`src/rtl/lsu_mem_ctrl.sv`:
```
// Multi-cycle load/store unit: EX request -> word-aligned data-memory bus access -> writeback or exception.
// Define LSU_WSTRB_EN for byte-strobed sub-word stores; otherwise sub-word stores read-modify-write the word.
`ifndef DATA_TYPE_BUS
`define DATA_TYPE_BUS 2:0
`endif
`ifndef REG_ADDR_BUS
`define REG_ADDR_BUS 4:0
`endif
`ifndef DATATYPE_BYTE
`define DATATYPE_BYTE 3'd0
`endif
`ifndef DATATYPE_HALF
`define DATATYPE_HALF 3'd1
`endif
`ifndef DATATYPE_WORD
`define DATATYPE_WORD 3'd2
`endif
`ifndef DATATYPE_UBYTE
`define DATATYPE_UBYTE 3'd3
`endif
`ifndef DATATYPE_UHALF
`define DATATYPE_UHALF 3'd4
`endif

module lsu_mem_ctrl #(
    parameter int ADDR_W      = 32,
    parameter int TIMEOUT_W   = 8,
    parameter int TIMEOUT_MAX = 255
) (
    input  logic                  clk,
    input  logic                  rst_n,
    input  logic                  req_valid_i,
    output logic                  req_ready_o,
    input  logic                  load_i,
    input  logic                  store_i,
    input  logic [`DATA_TYPE_BUS] data_type_i,
    input  logic [ADDR_W-1:0]     addr_i,
    input  logic [31:0]           wdata_i,
    input  logic [`REG_ADDR_BUS]  rd_addr_i,
    output logic                  bus_req_o,
    output logic                  bus_we_o,
    output logic [ADDR_W-1:0]     bus_addr_o,
    output logic [31:0]           bus_wdata_o,
    output logic [3:0]            bus_wstrb_o,
    input  logic                  bus_ack_i,
    input  logic [31:0]           bus_rdata_i,
    input  logic                  bus_err_i,
    output logic                  wb_valid_o,
    output logic                  wb_reg_enable_o,
    output logic [`REG_ADDR_BUS]  wb_reg_addr_o,
    output logic [31:0]           wb_reg_data_o,
    output logic                  busy_o,
    output logic                  exc_valid_o,
    output logic [1:0]            exc_cause_o,
    output logic [ADDR_W-1:0]     exc_addr_o
);
    typedef enum logic [2:0] {S_IDLE, S_READ, S_RMW_READ, S_WRITE, S_RESP} state_t;

    state_t                state_q, state_d;
    logic [`DATA_TYPE_BUS] type_q;
    logic [ADDR_W-1:0]     addr_q;
    logic [31:0]           wdata_q, rdata_q;
    logic [`REG_ADDR_BUS]  rd_q;
    logic [TIMEOUT_W-1:0]  cnt_q, cnt_d;
    logic                  exc_valid_q;
    logic [1:0]            exc_cause_q;
    logic [ADDR_W-1:0]     exc_addr_q;

    logic        in_byte, in_half, in_misaligned, accept, start;
    logic        q_byte, q_half, in_bus, timed_out, bus_fail, bus_ok;
    logic [1:0]  lane;
    logic [3:0]  lane_strb;
    logic [31:0] wdata_rep, rdata_shift, rdata_ext;

    assign in_byte = (data_type_i == `DATATYPE_BYTE) || (data_type_i == `DATATYPE_UBYTE);
    assign in_half = (data_type_i == `DATATYPE_HALF) || (data_type_i == `DATATYPE_UHALF);
    assign in_misaligned = (in_half && addr_i[0]) ||
                           (!in_byte && !in_half && (addr_i[1:0] != 2'b00));
    assign accept = req_valid_i && (state_q == S_IDLE) && (load_i || store_i);
    assign start  = accept && !in_misaligned;

    assign q_byte = (type_q == `DATATYPE_BYTE) || (type_q == `DATATYPE_UBYTE);
    assign q_half = (type_q == `DATATYPE_HALF) || (type_q == `DATATYPE_UHALF);
    assign lane   = addr_q[1:0];
    assign in_bus = (state_q == S_READ) || (state_q == S_RMW_READ) || (state_q == S_WRITE);

    // An ack arriving in the last allowed wait cycle still completes; an error always wins.
    assign timed_out = (TIMEOUT_MAX != 0) && (cnt_q == TIMEOUT_W'(TIMEOUT_MAX - 1));
    assign bus_fail  = in_bus && (bus_err_i || (timed_out && !bus_ack_i));
    assign bus_ok    = in_bus && bus_ack_i && !bus_err_i;

    always_comb begin
        lane_strb = 4'hF;
        wdata_rep = wdata_q;
        if (q_byte) begin
            lane_strb = 4'b0001 << lane;
            wdata_rep = {4{wdata_q[7:0]}};
        end else if (q_half) begin
            lane_strb = 4'b0011 << lane;
            wdata_rep = {2{wdata_q[15:0]}};
        end
    end

    assign rdata_shift = bus_rdata_i >> {lane, 3'b000};

    always_comb begin
        rdata_ext = rdata_shift;
        case (type_q)
            `DATATYPE_BYTE:  rdata_ext = {{24{rdata_shift[7]}}, rdata_shift[7:0]};
            `DATATYPE_UBYTE: rdata_ext = {24'h0, rdata_shift[7:0]};
            `DATATYPE_HALF:  rdata_ext = {{16{rdata_shift[15]}}, rdata_shift[15:0]};
            `DATATYPE_UHALF: rdata_ext = {16'h0, rdata_shift[15:0]};
            default:         rdata_ext = rdata_shift;
        endcase
    end

`ifndef LSU_WSTRB_EN
    logic [31:0] rmw_merged;
    always_comb begin
        rmw_merged = bus_rdata_i;
        for (int i = 0; i < 4; i++) begin
            if (lane_strb[i]) rmw_merged[8*i +: 8] = wdata_rep[8*i +: 8];
        end
    end
`endif

    always_ff @(posedge clk or negedge rst_n) begin
        if (!rst_n) state_q <= S_IDLE;
        else        state_q <= state_d;
    end

    always_comb begin
        state_d = state_q;
        case (state_q)
            S_IDLE: begin
                if (start) begin
                    if (load_i) state_d = S_READ;
`ifdef LSU_WSTRB_EN
                    else        state_d = S_WRITE;
`else
                    else        state_d = (in_byte || in_half) ? S_RMW_READ : S_WRITE;
`endif
                end
            end
            S_READ: begin
                if (bus_fail)    state_d = S_IDLE;
                else if (bus_ok) state_d = S_RESP;
            end
            S_RMW_READ: begin
                if (bus_fail)    state_d = S_IDLE;
                else if (bus_ok) state_d = S_WRITE;
            end
            S_WRITE: begin
                if (bus_fail || bus_ok) state_d = S_IDLE;
            end
            S_RESP:  state_d = S_IDLE;
            default: state_d = S_IDLE;
        endcase
    end

    always_comb begin
        req_ready_o     = (state_q == S_IDLE);
        busy_o          = !req_ready_o;
        bus_req_o       = in_bus;
        bus_we_o        = (state_q == S_WRITE);
        bus_addr_o      = {addr_q[ADDR_W-1:2], 2'b00};
`ifdef LSU_WSTRB_EN
        bus_wdata_o     = wdata_rep;
        bus_wstrb_o     = lane_strb;
`else
        bus_wdata_o     = wdata_q;
        bus_wstrb_o     = 4'hF;
`endif
        wb_valid_o      = (state_q == S_RESP);
        wb_reg_enable_o = wb_valid_o && (rd_q != '0);
        wb_reg_addr_o   = rd_q;
        wb_reg_data_o   = rdata_q;
        exc_valid_o     = exc_valid_q;
        exc_cause_o     = exc_cause_q;
        exc_addr_o      = exc_addr_q;
    end

    // Wait counter restarts whenever the state changes, so each bus transfer gets its own budget.
    assign cnt_d = (state_d != state_q) ? '0 : cnt_q + TIMEOUT_W'(1);

    always_ff @(posedge clk or negedge rst_n) begin
        if (!rst_n) begin
            type_q      <= '0;
            addr_q      <= '0;
            wdata_q     <= '0;
            rdata_q     <= '0;
            rd_q        <= '0;
            cnt_q       <= '0;
            exc_valid_q <= 1'b0;
            exc_cause_q <= 2'd0;
            exc_addr_q  <= '0;
        end else begin
            cnt_q       <= cnt_d;
            exc_valid_q <= 1'b0;
            if (accept) begin
                type_q  <= data_type_i;
                addr_q  <= addr_i;
                wdata_q <= wdata_i;
                rd_q    <= rd_addr_i;
            end
            if (accept && in_misaligned) begin
                exc_valid_q <= 1'b1;
                exc_cause_q <= {1'b0, store_i};
                exc_addr_q  <= addr_i;
            end
            if (bus_fail) begin
                exc_valid_q <= 1'b1;
                exc_cause_q <= {1'b1, state_q != S_READ};
                exc_addr_q  <= addr_q;
            end
            if (bus_ok && (state_q == S_READ)) rdata_q <= rdata_ext;
`ifndef LSU_WSTRB_EN
            if (bus_ok && (state_q == S_RMW_READ)) wdata_q <= rmw_merged;
`endif
        end
    end
endmodule

```
`config.mk`:
```
export PLATFORM = asap7
export DESIGN_NAME = lsu_mem_ctrl
export DESIGN_NICKNAME = d
export VERILOG_FILES = /design/src/rtl/lsu_mem_ctrl.sv
export SDC_FILE = /design/constraint.sdc
export NUM_CORES = 1
export LEC_CHECK = 0
export BUFFER_PORTS_ARGS = -buffer_cell BUFx2_ASAP7_75t_R
export CAP_MARGIN = 20
export CORE_MARGIN = 0.5
export CORE_UTILIZATION = 49
export CORNER = BC
export CTS_CLUSTER_SIZE = 8
export DETAILED_ROUTE_END_ITERATION = 12
export PLACE_DENSITY = 0.89
export SYNTH_ARGS = -nofsm -noshare
export SYNTH_HDL_FRONTEND = slang
export SYNTH_SLANG_ARGS = --single-unit
```
`constraint.sdc`:
```
# times in ps, capacitances in fF
create_clock -name clk -period 215 [get_ports clk]
set_input_delay 10.75 -clock clk [delete_from_list [all_inputs] [get_ports clk]]
set_output_delay 10.75 -clock clk [all_outputs]
set_load 1 [all_outputs]
```
==> impl_metrics.toml <==
[run_status]
outcome = "finished with violations"
violations = "negative setup slack"

[clocking]
clkSlewWorstSetupHoldPaths_ps = 15
cts_buffer_depth = 2
htree_num_levels = 4
cts.sinks = 150
tritoncts = "built"
clock_latency_ps = 64
cts_buffers = 17
root_buffer = "BUFx4"

[placed_design]
place_ws_ps = -7.452
dp.cells = 1432
portBuffers = 250
gp_congestion = 0.6001
dp_hpwl_microns = 2494

[grt]
grt_pass1_wl_microns = 6095
grt_max_degree = 43
first_global_vias = 11980
grt.overflow.total = 0
grt.total_usage_pct = 16.10

[sta]
min_period_over_period_pct = 101.4
rsz0062_at_grt = "true"
hold_viol = 0
fmax_ghz = 4.588
finalCriticalPeriod_ps = 218.0
slew_headroom_pct = 56.32
setup_slack_ps = -2.982
clock_skew_ps = 4.958
tns_ps = -9.884
fin_hold_ws_ps = 1.157
drv_slew = 0
setup_viol = 9
worst_slew_pin_slew_ps = 139.8

[synth]
synthCells = 948
ys_warn_count = 1
postSynthAreaPerCell_sq_um = 0.1343
synth.largest_area_cell = "DFFASRHQNx1"
synthDistinctLibCells = 36
synth_area_leaders = "DFFASRHQNx1, AO21x1, INVx1"
yosysTopAreaCellShare_pct = 44.67
synth-seq-cells = 150
async_flop_share_pct = 100.0
synthFlopType = "DFFASRHQNx1"
netlist_area_sq_um = 127.3
synth-seq-area-share_pct = 44.67

[finish]
syn_to_final_growth_pct = 46.62
num_antenna_cells = 0
final_util_pct = 73.05
drive_gt1_share_pct = 50.45
final_cell_mix = "BUFx2, TIEHIx1, INVx1"
final_common_cell = "BUFx2"
final_cells = 1785
fin_nets = 1766

[drt]
dr.pass1.iters = 4
drtIter0Drc = 447
routedWlPerCell_microns = 2.313
ant_nets = 0
wl_m4_microns = 586
routed_wl_microns = 4129
drcViolationCount = 0
vias = 12890
wl_m2_microns = 1115
m3WireLength_microns = 2104
vias_per_cell = 7.222

[worst_setup_path]
timing.rr.start = "state_q[0]$_DFF_PN0_"
crit_start = "state_q[0]$_DFF_PN0_"
worstSetupPathType = "reg -> reg"
cp_top_family = "simple AND/OR/NAND/NOR gates"
critPathSlowestCell = "DFFASRHQNx1"
worst-path-buf-inv = 1
startpoint_type = "flip-flop"
critPathMaxFanout = 16
path_cells = "AND3x4 -> AND2x4 -> OA211x2 -> OR4x1 -> BUFx6f -> OR5x1 -> OAI21x1"
slowest_delay_ps = 49
cp.required_ps = 263
critPathArrivalTime_ps = 266
cp-end-kind = "flip-flop"

[power]
vdd_drop_max_uv = 14610
p_per_area_nw_per_um2 = 37840
p_leak_nw = 98.85

[run]
maxCapViolations = 0

[die]
fp.dieW_microns = 17.12
start_util_pct = 49.83
ios = 257
core-area_sq_um = 255.5
die_area_sq_um = 293.0
fp-row-count = 59
die_y_microns = 17.12

[hold_path]
hold_path.startpoint = "wdata_i[0]"
hp-class = "in -> reg"
==> flip-flops by register name, indices dropped and copies added (netlist names) <==
| signal | flops |
|---|---|
| addr_q | 32 |
| bus_wdata_o | 32 |
| exc_addr_o | 32 |
| wb_reg_data_o | 32 |
| cnt_q | 8 |
| wb_reg_addr_o | 5 |
| state_q | 3 |
| type_q | 3 |
| exc_cause_o | 2 |
| exc_valid_o | 1 |
==> power breakdown <==
part | internal (mW) | switching, mW
logic | 1.91 | 1.99
registers | 1.77 | 0.382
clock network | 0.549 | 0.468
==> layer usage <==
| layer | vias up | track usage (%) | share of wire [%] |
|---|---|---|---|
| M1 | 4430 | - | - |
| M2 | 6611 | 33.13 | 27 |
| M3 | 1500 | 34.34 | 51 |
| M4 | 349 | 4.110 | 14 |
| M5 | 2 | 7.327 | 7.8 |
| M6 | 0 | 0 | 0 |
| M7 | - | 0 | 0 |
==> synthesized netlist by cell type (2+ instances only) <==
cell	count
XNOR2x2	6
OAI22x1	4
OR2x2	14
AO22x1	7
AOI21x1	11
NAND2x1	59
NOR2x1	40
AND3x1	68
BUFx12f	3
AO221x1	32
AND2x2	43
AOI22x1	24
BUFx3	8
DFFASRHQNx1	150
OA33x2	8
AND5x1	2
INVx1	154
OA211x2	25
BUFx2	87
OR4x1	4
AO32x1	3
OAI21x1	18
OR3x1	16
AO21x1	102
OR5x1	9
OA22x2	10
OA21x2	32
==> per-stage QoR <==
stage               cell area, sq um  power (mW)
floorplan                      136.4       4.780
global placement               156.1       5.565
detailed placement             156.1       5.624
CTS                            183.4       6.797
global route                   186.6       7.208
finish                         186.6       7.063
==> repair_timing <==
action	4_1_cts	5_1_grt
endpoints found under the setup margin	35	82
hold endpoints to repair	171	15
setup buffers	3	7
hold buffers	294	16
gates resized for setup	2	21
pin swaps	3	5
cloned	0	4
==> cells by family (layout without fill, tap and decap cells) <==
family                     after synthesis  after routing  share of synthesized area, %
AOI/OAI and AO/OA                      278            279                         24.79
and+or+nand+nor                        257            257                         18.02
buffers and inverters                  254            818                         11.60
DFF                                    150            150                         44.67
xor gates and xnor gates                 6              6                        0.7559
other                                    2            156                       0.06872
adders and majority gates                1              1                        0.1031
==> path summary, 6_finish.rpt <==
kind                                            endpoint  slack (ps)  depth (start not counted)
setup / recovery                      cnt_q[2]$_DFF_PN0_          -3                          7
hold / removal                bus_wdata_o[0]$_DFFE_PN0P_           1                          5
setup reg to reg                      cnt_q[2]$_DFF_PN0_          -3                          7
hold reg to reg            wb_reg_data_o[25]$_DFFE_PN0P_          39                          1
max in group asynchronous   wb_reg_data_o[5]$_DFFE_PN0P_         150                          5
min in group asynchronous     bus_wdata_o[9]$_DFFE_PN0P_           2                          5
==> area by class of cell <==
type / instances / area (sq um)
Clock buffer: 20 / 3.951
Clock inverter: 11 / 1.502
Fill cell: 1060 / 68.85
Inverter: 155 / 6.823
Multi-Input combinational cell: 543 / 58.06
Sequential cell: 150 / 56.86
Tap cell: 118 / 3.441
Tie cell: 156 / 6.823
Timing Repair Buffer: 632 / 49.18
==> worst register-to-register path, stage delays in order (launching register included) <==
cell and delay [ps]:
DFFASRHQNx1 49, AND3x4 24, AND2x4 16, OA211x2 25
OR4x1 26, BUFx6f 18, OR5x1 38, OAI21x1 7
Note: power is estimated with default switching activity, not from simulation.
